$ cat src/rtl/apb_requester_fsm.sv
// apb_requester_fsm: turns a valid/ready command stream into single-outstanding APB4 transfers
module apb_requester_fsm #(
    parameter int ADDR_WIDTH     = 32,
    parameter int DATA_WIDTH     = 32,
    parameter int TIMEOUT_CYCLES = 16
) (
    input  logic                    pclk,
    input  logic                    preset,
    input  logic                    cmd_valid,
    output logic                    cmd_ready,
    input  logic [ADDR_WIDTH-1:0]   cmd_addr,
    input  logic                    cmd_write,
    input  logic [DATA_WIDTH-1:0]   cmd_wdata,
    input  logic [DATA_WIDTH/8-1:0] cmd_strb,
    input  logic [2:0]              cmd_prot,
    output logic                    rsp_valid,
    input  logic                    rsp_ready,
    output logic [DATA_WIDTH-1:0]   rsp_rdata,
    output logic                    rsp_err,
    output logic                    rsp_timeout,
    output logic [ADDR_WIDTH-1:0]   paddr,
    output logic [2:0]              pprot,
    output logic                    pnse,
    output logic                    psel,
    output logic                    penable,
    output logic                    pwrite,
    output logic [DATA_WIDTH-1:0]   pwdata,
    output logic [DATA_WIDTH/8-1:0] pstrb,
    input  logic                    pready,
    input  logic [DATA_WIDTH-1:0]   prdata,
    input  logic                    pslverr
);
    localparam int CW = TIMEOUT_CYCLES > 0 ? $clog2(TIMEOUT_CYCLES + 1) : 1;

    typedef enum logic [1:0] {IDLE, SETUP, ACCESS, RESP} state_t;

    state_t        state;
    logic [CW-1:0] cnt;
    logic          expire;

    assign pnse = 1'b0;

    // This ACCESS cycle is the one that brings the wait count up to the limit
    always_comb begin
        expire = TIMEOUT_CYCLES != 0 && int'(cnt) + 1 >= TIMEOUT_CYCLES;
    end

    // Transfer sequencer with all bus and response outputs registered
    always_ff @(posedge pclk or posedge preset) begin
        if (preset) begin
            state       <= IDLE;
            cnt         <= '0;
            cmd_ready   <= 1'b0;
            psel        <= 1'b0;
            penable     <= 1'b0;
            pwrite      <= 1'b0;
            paddr       <= '0;
            pwdata      <= '0;
            pstrb       <= '0;
            pprot       <= '0;
            rsp_valid   <= 1'b0;
            rsp_rdata   <= '0;
            rsp_err     <= 1'b0;
            rsp_timeout <= 1'b0;
        end else begin
            case (state)
                IDLE: begin
                    cmd_ready <= 1'b1;
                    if (cmd_valid && cmd_ready) begin
                        cmd_ready <= 1'b0;
                        paddr     <= cmd_addr;
                        pwrite    <= cmd_write;
                        pwdata    <= cmd_wdata;
                        pstrb     <= cmd_write ? cmd_strb : '0;
                        pprot     <= cmd_prot;
                        psel      <= 1'b1;
                        cnt       <= '0;
                        state     <= SETUP;
                    end
                end
                SETUP: begin
                    penable <= 1'b1;
                    state   <= ACCESS;
                end
                ACCESS: begin
                    cnt <= (cnt == '1) ? cnt : cnt + 1'b1;
                    if (pready) begin
                        psel        <= 1'b0;
                        penable     <= 1'b0;
                        rsp_valid   <= 1'b1;
                        rsp_err     <= pslverr;
                        rsp_timeout <= 1'b0;
                        rsp_rdata   <= pwrite ? '0 : prdata;
                        state       <= RESP;
                    end else if (expire) begin
                        psel        <= 1'b0;
                        penable     <= 1'b0;
                        rsp_valid   <= 1'b1;
                        rsp_err     <= 1'b1;
                        rsp_timeout <= 1'b1;
                        rsp_rdata   <= '0;
                        state       <= RESP;
                    end
                end
                RESP: begin
                    if (rsp_ready) begin
                        rsp_valid <= 1'b0;
                        cmd_ready <= 1'b1;
                        state     <= IDLE;
                    end
                end
                default: state <= IDLE;
            endcase
        end
    end
endmodule

$ cat config.mk
export PLATFORM = ihp-sg13g2
export DESIGN_NAME = apb_requester_fsm
export DESIGN_NICKNAME = d
export VERILOG_FILES = /design/src/rtl/apb_requester_fsm.sv
export SDC_FILE = /design/constraint.sdc
export NUM_CORES = 1
export LEC_CHECK = 0
export BUFFER_PORTS_ARGS = -buffer_cell sg13g2_buf_4
export CAP_MARGIN = 20
export CORE_MARGIN = 22
export CORE_UTILIZATION = 49
export DETAILED_ROUTE_END_ITERATION = 7
export PLACE_DENSITY_LB_ADDON = 0.15
export SLEW_MARGIN = 20
export SYNTH_ARGS = -nofsm -noshare
export SYNTH_HDL_FRONTEND = slang
export SYNTH_SLANG_ARGS = --single-unit
$ cat constraint.sdc
create_clock -name pclk -period 3.9 [get_ports pclk]
set_input_delay 0.78 -clock pclk [delete_from_list [all_inputs] [get_ports pclk]]
set_output_delay 0.78 -clock pclk [all_outputs]
set_load 0.01 [all_outputs]
### Yosys cells after proc, flatten, opt, wreduce, memory -nomap -nowiden

Index checks and enable logic that the tools add are counted.

| word-level totals | value |
|---|---|
| register bits after elaboration | 117 |
| bits in latches | 0 |
| RAM bits | 0 |
| ROM bits | 0 |
| output and inout port bits | 111 |
| logic and storage cells | 66 |
| memories kept | 0 |

| operators by class | value |
|---|---|
| add/sub/neg operators | 2 |
| multiply operators | 0 |
| divide/modulo/power cells | 0 |
| order comparisons | 1 |
| eq/ne operators | 8 |
| shift operators | 0 |
| muxes and demuxes | 26 |
| bitwise gates (word level) | 0 |
| reduce and logical (&&, ||, !) cells | 15 |

Operators with widths:

| operator | number |
|---|---|
| 32-bit 2-to-1 mux | 3 |
| 3-bit AND reduction | 4 |
| 1-bit 2-to-1 mux | 10 |
| 5-bit 2-to-1 mux | 2 |
| 5-bit one-hot mux with 2 select lines | 1 |
| 2-bit nonzero test | 5 |
| 2-bit 2-to-1 mux | 4 |
| 1-bit one-hot mux with 2 select lines | 4 |
| 2-bit one-hot mux with 4 select lines | 1 |
| 2-bit AND reduction | 4 |
| 5-bit by 1-bit adder with 6-bit output (second input constant) | 1 |
| 6-bit by 5-bit greater-or-equal comparator with 1-bit output (second input constant) | 1 |
| 2-bit inequality test (second input constant) | 3 |
| 5-bit by 1-bit adder with 5-bit output (second input constant) | 1 |
| 5-bit equality test (second input constant) | 1 |
| 2-bit equality test (second input constant) | 2 |
| 4-bit 2-to-1 mux | 1 |
| 3-bit inequality test (second input constant) | 1 |
| 2-bit by 1-bit equality test with 1-bit output (second input constant) | 1 |
| 2-bit logical NOT | 1 |
| 1-bit logical AND | 1 |

### Depth between registers and ports, before layout

Gate-level depths: netlist of run 1.

| depth | value |
|---|---|
| depth after elaboration | 5 |
| mapped depth | 6 |

### Worst setup path before layout of run 1

OpenSTA, ideal clock, no wires.

| timing | value |
|---|---|
| path type | input-to-reg |
| from | in cmd_valid |
| to | reg pstrb[2] |
| library setup time | 0.122 ns |
| arrival | 1.374 ns |
| setup slack | 2.404 ns |
| cell stages on the path | 6 |
| path buffers | 3 |
| cell sequence | and2_1 > and2_1 > buf_8 > buf_16 > buf_16 > mux2_1 |

| between the ends | value |
|---|---|
| longest elaborated chain between the ends | 2 |

RTL lines:

| element | line | source |
|---|---|---|
| start: declaration | 9 | `input logic cmd_valid,` |
| 1-bit logical AND | 69 | `if (cmd_valid && cmd_ready) begin` |
| 2-bit AND reduction (no source line) | -- |  |
| end signal: assignment | 74 | `pstrb <= cmd_write ? cmd_strb : '0;` |
| end: declaration | 28 | `output logic [DATA_WIDTH/8-1:0] pstrb,` |

No other way between the ends.
A chain may end at the register's enable or synchronous reset.

### Final worst setup path of run 1

| timing | value |
|---|---|
| from | in cmd_valid |
| to | reg pwdata[17] |

| between the ends | value |
|---|---|
| longest elaborated chain between the ends | 2 |

RTL lines:

| element | line | source |
|---|---|---|
| 1-bit logical AND | 69 |  |
| 2-bit AND reduction (no source line) | -- |  |
| end signal: assignment | 73 | `pwdata <= cmd_wdata;` |
| end: declaration | 27 | `output logic [DATA_WIDTH-1:0] pwdata,` |

No other way between the ends.

==> results of run 1 <==
==> power groups by stage <==
| stage | Combinational [W] | Clock (W) | Sequential (W) |
|---|---|---|---|
| 6_report | 0.00145 | 0.000982 | 0.00259 |
| 5_1_grt | 0.00156 | 0.00106 | 0.00263 |
| 3_5_place_dp | 0.00146 | 0 | 0.00260 |
| 4_1_cts | 0.00147 | 0.000994 | 0.00259 |
| 2_1_floorplan | 0.000631 | 0 | 0.00265 |
| 3_3_place_gp | 0.00144 | 0 | 0.00260 |
==> flip-flops by register name (all words and copies together), names as in the netlist <==
| signal | cells |
|---|---|
| cmd_ready | 1 |
| cnt | 5 |
| paddr | 32 |
| penable | 1 |
| pprot | 3 |
| psel | 1 |
| pstrb | 4 |
| pwdata | 32 |
| pwrite | 1 |
| rsp_err | 1 |
| rsp_rdata | 32 |
| rsp_timeout | 1 |
| rsp_valid | 1 |
| state | 2 |
==> Yosys cell counts (all sizes together) <==
library cell,count,area [µm²]
tielo,1,7.26
nand2,1,7.26
and3,3,38.1
inv,41,223
a21oi,8,78.0
o21ai,33,299
mux2,72,1320
a21o,1,12.7
nand3b,3,38.1
nand3,3,27.2
a221oi,1,14.5
buf,25,470
and2,8,72.6
dfrbpq,117,5730
nor3,4,36.3
nor2,5,39.9
a22oi,2,21.7
and4,2,29.0
or3,1,12.7
nand2b,2,18.1
nor2b,3,27.2
nand4,33,359
==> worst paths after layout <==
check	endpoint	slack [ns]	cells after the start
max	pwdata[17]	2.16	7
min	penable	0.29	2
max reg2reg	pwdata[17]	2.32	6
min reg2reg	penable	0.29	2
max in group asynchronous	rsp_rdata[5]	2.41	6
min in group asynchronous	pwdata[22]	0.64	2
==> final cells by class <==
type                       count  area (µm²)
inverter                      41         223
clock inverter                11        59.9
fill                         742        4920
clock buffer                  49         856
multi-input combinational    185        2450
timing repair buffer         267        3530
tie                            1        7.26
sequential                   117        5730
==> layer usage <==
metal,GRT usage (%),part of all wire (%),up-vias
Metal3,13.6,43,49
Metal2,23.8,55,1734
Metal4,0,1.8,0
Metal1,-,-,1974
Metal5,0,0,-
==> logic make-up (layout without fill, tap and decap cells) <==
kind of cell / Yosys count / in the layout / synth area share, %
flops: 117 / 117 / 64.5
compound gates: 45 / 45 / 4.80
simple gates: 68 / 68 / 7.95
other cells: 1 / 1 / 0.0817
buf+inv: 66 / 368 / 7.80
mux: 72 / 72 / 14.8
==> per-stage QoR <==
step / setup slack, ns / utilization (%) / instance area (µm²) / hold slack [ns]
global placement: 1.76 / 67.2 / 11900 / 0.279
detailed placement: 1.70 / 67.2 / 11900 / 0.279
global route: 2.08 / 72.3 / 12900 / 0.311
CTS: 2.14 / 72.3 / 12900 / 0.292
floorplan: 0.907 / - / 8880 / 0.287
finish: 2.16 / 72.3 / 12900 / 0.293
==> critical path, stage by stage <==
cell and delay, ns:
buf_4 0.06, and2_1 0.11, and2_1 0.19, buf_1 0.25, buf_1 0.21, buf_1 0.22
mux2_1 0.21
==> metrics.yaml, run 1 <==
outcome: "finished, violations left"
violations: "fanout limit"
initial_utilization_pct: 50.0
io_buffers: 219
syn_to_final_growth_pct: 44.7
ctsHoldBuffers: 0
fin_cells: 671
pwr-share-comb_pct: 28.9
drv_fanout: 1
metal3_length_um: 9260
finalCriticalPeriod_ns: 1.74
route.metal4.wl_um: 379
drt-vias-per-instance: 5.60
grt_max_degree: 17
place_congestion: 0.586
core_area_um2: 17800
io_pins: 221
totalWireLength_um: 21600
wl_metal2_um: 11900
hold_class: "flip-flop to flip-flop"
dp_hpwl_um: 17300
cp-start-kind: "input port"
rows: 35
drt-initial-drc-count: 172
rsz0062_at_grt: "no"
htree_num_levels: 5
final_cell_mix: "252 x buf_4, 117 x dfrbpq_1, 65 x mux2_1"
grtUsageTotal_pct: 9.03
tap-cell-count: 0
fin_setup_tns_ns: 0
cts.sinks: 117
layout_commonest_cell: "buf_4"
cts_root_buf: "buf_4"
min_period_over_period_pct: 44.7
syn_inst: 369
worst-path-max-fanout: 8
end_kind: "flip-flop"
r2r-start: "state[0]"
criticalPathCategory: "input port to flip-flop"
swShare_pct: 23.4
yosysUniqueCellTypes: 28
hold_violations: 0
grt_pass1_vias: 4064
power_frac_clock_pct: 19.6
yosysSeqAreaShare_pct: 64.5
switchingPower_w: 0.00118
ctsResizeCount: 0
antenna_left: 0
clk_latency_ns: 0.42
postCtsSetupRepairBufs: 0
fin_nets: 772
fmax_mhz: 573
fin_total_pwr_w: 0.00502
drc: 0
dp_cells: 611
die_w_um: 179
power.internal_w: 0.00384
cp.arrival_ns: 2.04
cts_buffers: 49
cts.path.max_buffers: 3
vdd_drop_max_mv: 3.64
pwr-share-seq_pct: 51.5
drive_above_1_share_pct: 41.3
vias: 3757
grt_pass1_wl_um: 31300
crit_required_ns: 4.20
num_antenna_cells: 0
drv_cap: 0
cts_tree: "done"
crit_start: "cmd_valid"
clk_pin_slew_worst_paths_ns: 0.03
drv_slew: 0
drt_pre_antenna_iters: 4
ys.warnings.count: 1
power_density_nw_per_um2: 390
maxSlewHeadroom_pct: 88.3
antenna_found_initial: 0
syn_area_um2: 8880
finClkSkew_ns: 0.00775
die_h_um: 179
wl_per_cell_um: 32.1
setup_viol: 0
tightest_slew_ns: 0.294
die-area_um2: 31900
hp-start: "penable"
total_leakage_power_nw: 429
syn-mean-instance-area_um2: 24.1
grt.overflow.total: 0
synth_nets: 479
ys_seq_elements: 117
(Power assumes the default switching activity.)
==> inputs of run 2 (changes only) <==
--- a/config.mk
+++ b/config.mk
@@ -5,10 +5,11 @@
 export SDC_FILE = /design/constraint.sdc
 export NUM_CORES = 1
 export LEC_CHECK = 0
+export ABC_AREA = 1
 export BUFFER_PORTS_ARGS = -buffer_cell sg13g2_buf_4
 export CAP_MARGIN = 20
 export CORE_MARGIN = 22
-export CORE_UTILIZATION = 49
+export CORE_UTILIZATION = 44
 export DETAILED_ROUTE_END_ITERATION = 7
 export PLACE_DENSITY_LB_ADDON = 0.15
 export SLEW_MARGIN = 20
==> constraint.sdc (replaced) <==
create_clock -name pclk -period 1.45 [get_ports pclk]
set_input_delay 0.29 -clock pclk [delete_from_list [all_inputs] [get_ports pclk]]
set_output_delay 0.29 -clock pclk [all_outputs]
set_load 0.01 [all_outputs]
==> metrics.yaml, run 2 <==
hold_class: "input port to flip-flop"
total_leakage_power_nw: 527  # +23%
fin_setup_tns_ns: 0  # unchanged
whs_ns: 0.113  # -0.180 ns
syn_inst: 381  # +3.3%
cts_tree: "done"
grt_use_metal4_pct: 0  # unchanged
register_area_um2: 5730  # unchanged
synth.cells.most_frequent: "117 x dfrbpq_1, 69 x nand2_1, 67 x mux2_1"
drv_slew: 0  # unchanged
totalWireLength_um: 21800  # +1.2%
drive_above_1_share_pct: 45.4  # +4.1 points
layout_setup_ws_ns: 0.259  # -1.90 ns
drc: 0  # unchanged
cp-start-kind: "flip-flop"
cp_common_cell: "buf_1"
synth_xor_area_share_pct: 0  # unchanged
core_area_um2: 19900  # +12%
finClkSkew_ns: 0.00566  # -0.00209 ns
vias: 3709  # -1.3%
num-fill-cells: 882  # +19%
drt_pre_antenna_iters: 4  # unchanged
hold_depth: 3  # +1
synth_nets: 491  # +2.5%
maxSlewHeadroom_pct: 90.1  # +1.8 points
synth_top_area_share_pct: 64.2  # -0.30 points
criticalPathCategory: "flip-flop to flip-flop"
antenna_left: 0  # unchanged
clk_latency_ns: 0.36  # -0.06 ns
io_pins: 221  # unchanged
syn_to_final_growth_pct: 53.9
wl_per_cell_um: 31.6  # -1.6%
drt-initial-drc-count: 169  # -1.7%
die_w_um: 186  # +4.4%
largestRegisters: "paddr (32), pwdata (32), rsp_rdata (32)"
cts.sinks: 117  # unchanged
power_density_nw_per_um2: 1150  # +200%
dp_hpwl_um: 17500  # +1.1%
crit_family: "buffers and inverters"
crit_required_ns: 1.68  # -2.52 ns
grtUsagemetal3_pct: 14.5  # +0.90 points
layout_commonest_cell: "buf_4"
grt_pass1_wl_um: 31700  # +1.3%
die-area_um2: 34800  # +8.9%
ff2ff_path_depth: 6  # unchanged
synth_mux_area_share_pct: 13.6  # -1.2 points
drv_fanout: 1  # unchanged
slowest_stage: "dfrbpq_1"
syn-mean-instance-area_um2: 23.4  # -2.7%
path_cells: "inv_1, nor2_2, buf_1, buf_1, nand4_1, nand2_1"
fin_util_pct: 69.1  # -3.2 points
ys.warnings.count: 1  # unchanged
grt.overflow.total: 0  # unchanged
antenna_found_initial: 0  # unchanged
outcome: "finished, violations left"
synth_compound_area_share_pct: 0.712  # -4.1 points
min_period_over_period_pct: 82.2
tightest_slew_ns: 0.249  # -0.0445 ns
path_buf_inv: 3  # -1
initial_utilization_pct: 44.9  # -5.0 points
drt-vias-per-instance: 5.38  # -4.0%
fin_cells: 690  # +2.8%
cts_buffers: 49  # unchanged
fin_nets: 791  # +2.5%
cp.arrival_ns: 1.42  # -0.62 ns
syn_area_um2: 8930  # +0.47%
synth_comb_area_leader: "simple AND/OR/NAND/NOR gates"
setup_viol: 0  # unchanged
pre_cts_slack_ns: 0.177  # -1.52 ns
synth_area_leader_cell: "dfrbpq_1"
ctsHoldBuffers: 0  # unchanged
path_depth: 6  # -1
htree_num_levels: 5  # unchanged
place_congestion: 0.590  # +0.67%
grtUsagemetal2_pct: 19.8  # -4.0 points
grt_max_degree: 17  # unchanged
dp_cells: 630  # +3.1%
synthTopCellsByArea: "dfrbpq_1 64%, mux2_1 14%, nand2_1 5.6%"
yosysUniqueCellTypes: 19  # -32%
ys.flop_type: "dfrbpq_1"
end_kind: "flip-flop"
final_cell_mix: "222 x buf_4, 117 x dfrbpq_1, 69 x nand2_1"
cts_root_buf: "buf_8"
io_buffers: 219  # unchanged
synth-simple-area-share_pct: 15.1  # +7.1 points
fmax_mhz: 839
ys_seq_elements: 117  # unchanged
grt.busiest_layer: "Metal2"
num_antenna_cells: 0  # unchanged
yosysSeqAreaShare_pct: 64.2  # -0.30 points
die_h_um: 186  # +4.4%
rsz0062_at_grt: "no"
grt_pass1_vias: 4170  # +2.6%
clk_pin_slew_worst_paths_ns: 0.02  # about the same
tap-cell-count: 0  # unchanged
ctsResizeCount: 0  # unchanged
postCtsSetupRepairBufs: 0  # unchanged
grtUsageTotal_pct: 8.44  # -0.59 points
yosys.cell_count.top_type: "dfrbpq_1"
rows: 37  # +5.7%
cts.path.max_buffers: 3  # unchanged
drv_cap: 0  # unchanged
violations: "fanout limit"
multi_input_area_um2: 2630  # +7.1%
cp_slowest_stage_delay_ns: 0.22  # -0.03 ns
hold_violations: 0  # unchanged
finalCriticalPeriod_ns: 1.19
worst-path-max-fanout: 8  # unchanged
vdd_drop_max_mv: 13.8  # +280%
[run 2: cell types whose count changed in the layout (fill, tap and decap cells not counted), sizes merged, moves of 2 or more]
cell,change
and4,-2
a21oi,-8
and3,-3
a22oi,-2
nand3b,-2
mux2,-5
o21ai,-26
nand2,+92
nor3,-4
buf,+7
inv,-27
nand3,+11
and2,-8
[run 2: per-layer routing]
metal   part of all wire (%)  wire [µm]  vias up
Metal5                     0          0        -
Metal4                  0.65        141        0
Metal3                    49      10700       23
Metal2                    50      10900     1682
Metal1                     -          -     2004
[run 2: final cells by class]
| type | count | area share, % |
|---|---|---|
| Sequential cell | 117 | 41.7 |
| Timing Repair Buffer | 274 | 27.1 |
| Multi-Input combinational cell | 224 | 19.1 |
| Clock buffer | 49 | 11.0 |
| Inverter | 14 | 0.594 |
| Clock inverter | 11 | 0.436 |
| Tie cell | 1 | 0.0528 |
[run 2: through the flow]
step	cell area [µm²]	total power [W]
after floorplan	8930	0.00902
after global placement	12200	0.0113
after detailed placement	12200	0.0114
after CTS	13700	0.0160
after global routing	13700	0.0165
final	13700	0.0158
[run 2: cell families (layout without fill, tap and decap cells)]
group,Yosys count,after routing
AO/OA/AOI/OAI,7,7
other,1,1
multiplexers,67,67
AND/OR/NAND/NOR,150,150
buffers and inverters,39,348
flip-flops,117,117
[run 2: where the power goes]
| group | total [W] | switching, W | internal (W) |
|---|---|---|---|
| Combinational | 0.00412 | 0.00172 | 0.00240 |
| Sequential | 0.00718 | 0.000636 | 0.00655 |
| Clock | 0.00454 | 0.00126 | 0.00328 |
| Total | 0.0158 | 0.00361 | 0.0122 |
[run 2: path summary, 6_finish.rpt]
check	startpoint	end	slack, ns
worst min register to register	rsp_rdata[7]	rsp_rdata[7]	0.29
worst max-delay path	state[1]	rsp_rdata[0]	0.26
max in group asynchronous	preset	rsp_rdata[5]	0.85
worst max register to register	state[1]	rsp_rdata[0]	0.26
min in group asynchronous	preset	paddr[5]	0.27
worst min-delay path	cmd_strb[1]	pstrb[1]	0.11
[run 2: worst register-to-register path, stage delays in order, from the launching register on]
cell      delay (ns)
dfrbpq_1        0.22
inv_1           0.07
nor2_2          0.18
buf_1           0.21
buf_1           0.20
nand4_1         0.13
nand2_1         0.06
==> inputs of run 3 (changes only) <==
--- a/config.mk
+++ b/config.mk
@@ -5,11 +5,11 @@
 export SDC_FILE = /design/constraint.sdc
 export NUM_CORES = 1
 export LEC_CHECK = 0
-export ABC_AREA = 1
+export ABC_AREA = 0
 export BUFFER_PORTS_ARGS = -buffer_cell sg13g2_buf_4
 export CAP_MARGIN = 20
 export CORE_MARGIN = 22
-export CORE_UTILIZATION = 44
+export CORE_UTILIZATION = 49
 export DETAILED_ROUTE_END_ITERATION = 7
 export PLACE_DENSITY_LB_ADDON = 0.15
 export SLEW_MARGIN = 20
==> constraint.sdc (replaced) <==
create_clock -name pclk -period 1.1 [get_ports pclk]
set_input_delay 0.22 -clock pclk [delete_from_list [all_inputs] [get_ports pclk]]
set_output_delay 0.22 -clock pclk [all_outputs]
set_load 0.01 [all_outputs]
==> metrics.yaml, run 3 (same netlist as run 1, synthesis figures left out) <==
die_w_um: 179  # -4.2%
core_area_um2: 17800  # -11%
outcome: "finished, violations left"
tightest_slew_ns: 0.236  # -0.0136 ns
end_kind: "flip-flop"
vdd_drop_max_mv: 10.7  # -22%
r2r-end: "rsp_rdata[31]"
drc: 0  # unchanged
final_cell_mix: "253 x buf_4, 116 x dfrbpq_1, 100 x dlygate4sd3_1"
path_buf_inv: 2  # -1
htree_num_levels: 5  # unchanged
wl_per_cell_um: 33.0  # +4.4%
power_density_nw_per_um2: 1260  # +9.1%
hold_violations: 0  # unchanged
rows: 35  # -5.4%
pwr-share-seq_pct: 49.2  # +3.9 points
cts.path.max_buffers: 3  # unchanged
grtUsageTotal_pct: 11.1  # +2.6 points
cp_common_cell: "buf_2"
cp.arrival_ns: 1.35  # -0.07 ns
drv_fanout: 1  # unchanged
dp_hpwl_um: 17500  # +0.26%
r2r-start: "cnt[1]"
pre_cts_slack_ns: -0.108  # -0.285 ns
drv_slew: 0  # unchanged
grt_pass1_wl_um: 38200  # +20%
die_h_um: 179  # -4.2%
setup_viol: 0  # unchanged
syn_to_final_growth_pct: 67.3
criticalPathCategory: "flip-flop to flip-flop"
num_antenna_cells: 0  # unchanged
initial_utilization_pct: 50.0  # +5.0 points
io_buffers: 219  # unchanged
crit_family: "compound AO/OA/AOI/OAI gates"
total_leakage_power_nw: 371  # -30%
crit_required_ns: 1.39  # -0.29 ns
antenna_left: 0  # unchanged
finClkSkew_ns: 0.0140  # +0.00838 ns
hold_class: "input port to flip-flop"
cp-start-kind: "flip-flop"
power_frac_clock_pct: 19.0  # -9.7 points
rrSetupSlack_ns: 0.04  # -0.22 ns
layout_commonest_cell: "buf_4"
crit_end: "rsp_rdata[31]"
violations: "fanout limit"
cts.sinks: 117  # unchanged
swShare_pct: 24.8  # +2.0 points
layout_setup_ws_ns: 0.0389  # -0.220 ns
whs_ns: 0.0123  # -0.101 ns
clk_latency_ns: 0.43  # +0.07 ns
vias: 4505  # +21%
postPlaceCellArea_um2: 12300  # +0.81%
cts_root_buf: "buf_4"
place_congestion: 0.586  # -0.56%
drt-initial-drc-count: 230  # +36%
cts_tree: "done"
die-area_um2: 31900  # -8.2%
ff2ff_path_depth: 5  # -1
path_depth: 5  # -1
drive_above_1_share_pct: 38.9  # -6.4 points
power.internal_w: 0.0141  # +15%
cts_buffers: 49  # unchanged
fin_total_pwr_w: 0.0187  # +18%
fin_area_um2: 14900  # +8.2%
grt_max_degree: 17  # unchanged
grt_pass1_vias: 4820  # +16%
largestRegisters: "paddr (32), pwdata (32), rsp_rdata (32)"
switchingPower_w: 0.00465  # +29%
pwr-share-comb_pct: 31.8  # +5.8 points
totalWireLength_um: 26300  # +20%
tap-cell-count: 0  # unchanged
fmax_mhz: 942  # +12%
grt.overflow.total: 0  # unchanged
rsz0062_at_grt: "yes"
antenna_found_initial: 0  # unchanged
fin_nets: 897  # +13%
drv_cap: 0  # unchanged
slowest_stage: "dfrbpq_1"
drt-vias-per-instance: 5.66  # +5.3%
min_period_over_period_pct: 96.5  # +14 points
worst-path-max-fanout: 8  # unchanged
path_cells: "nand4_1, buf_2, a21oi_2, buf_2, o21ai_1"
crit_start: "cnt[1]"
maxSlewHeadroom_pct: 90.6  # +0.54 points
io_pins: 221  # unchanged
drt_pre_antenna_iters: 4  # unchanged
clk_pin_slew_worst_paths_ns: 0.04  # +0.02 ns
cp_slowest_stage_delay_ns: 0.23  # about the same
finalCriticalPeriod_ns: 1.06  # -0.130 ns
-- run 3: what timing repair did --
action | CTS | global route
setup buffers | 0 | 3
resized for setup | 1 | 5
hold buffers | 98 | 2
pin swaps | 0 | 4
hold endpoints to repair | 97 | 2
endpoints found under the setup margin | 1 | 29
-- run 3: layout make-up --
cell class	count	area (µm²)
Clock inverter	11	59.9
Multi-Input combinational cell	185	2450
Inverter	41	230
Timing Repair Buffer	392	5520
Fill cell	528	2920
Tie cell	1	7.26
Sequential cell	117	5730
Clock buffer	49	856
-- run 3: worst min-delay path: stages --
cell     delay, ns
buf_4         0.06
nor2b_1       0.05
a22oi_1       0.07
-- run 3: per-stage QoR --
step | utilization, % | setup TNS, ns | cells
4_1_cts | 83.2 | 0 | 791
2_1_floorplan | - | 0 | 369
3_5_place_dp | 69.0 | -1.39 | 633
5_1_grt | 83.6 | -0.00303 | 796
3_3_place_gp | 69.0 | -0.795 | 633
6_report | 83.6 | 0 | 796
-- run 3: how the worst min path moves through the flow --
stage	depth (start not counted)	endpoint	slack [ns]	from
floorplan	2	penable	0.29	penable
global placement	2	rsp_timeout	0.28	rsp_timeout
detailed placement	2	penable	0.29	penable
CTS	2	pwdata[31]	0.0005	cmd_wdata[31]
global route	2	pwdata[31]	0.0005	cmd_wdata[31]
finish	3	rsp_err	0.01	pslverr
-- run 3: power by group through the flow --
stage               Combinational, W  Sequential (W)  Clock [W]
floorplan                    0.00224         0.00936          0
global placement             0.00541         0.00914          0
detailed placement           0.00553         0.00916          0
CTS                          0.00580         0.00913    0.00351
global route                 0.00637         0.00933    0.00378
finish                       0.00595         0.00919    0.00356
-- run 3: layer usage --
metal | global-route usage [%] | wire length, µm
Metal5 | 0 | 16
Metal4 | 0.421 | 889
Metal3 | 15.4 | 10600
Metal2 | 30.4 | 14800
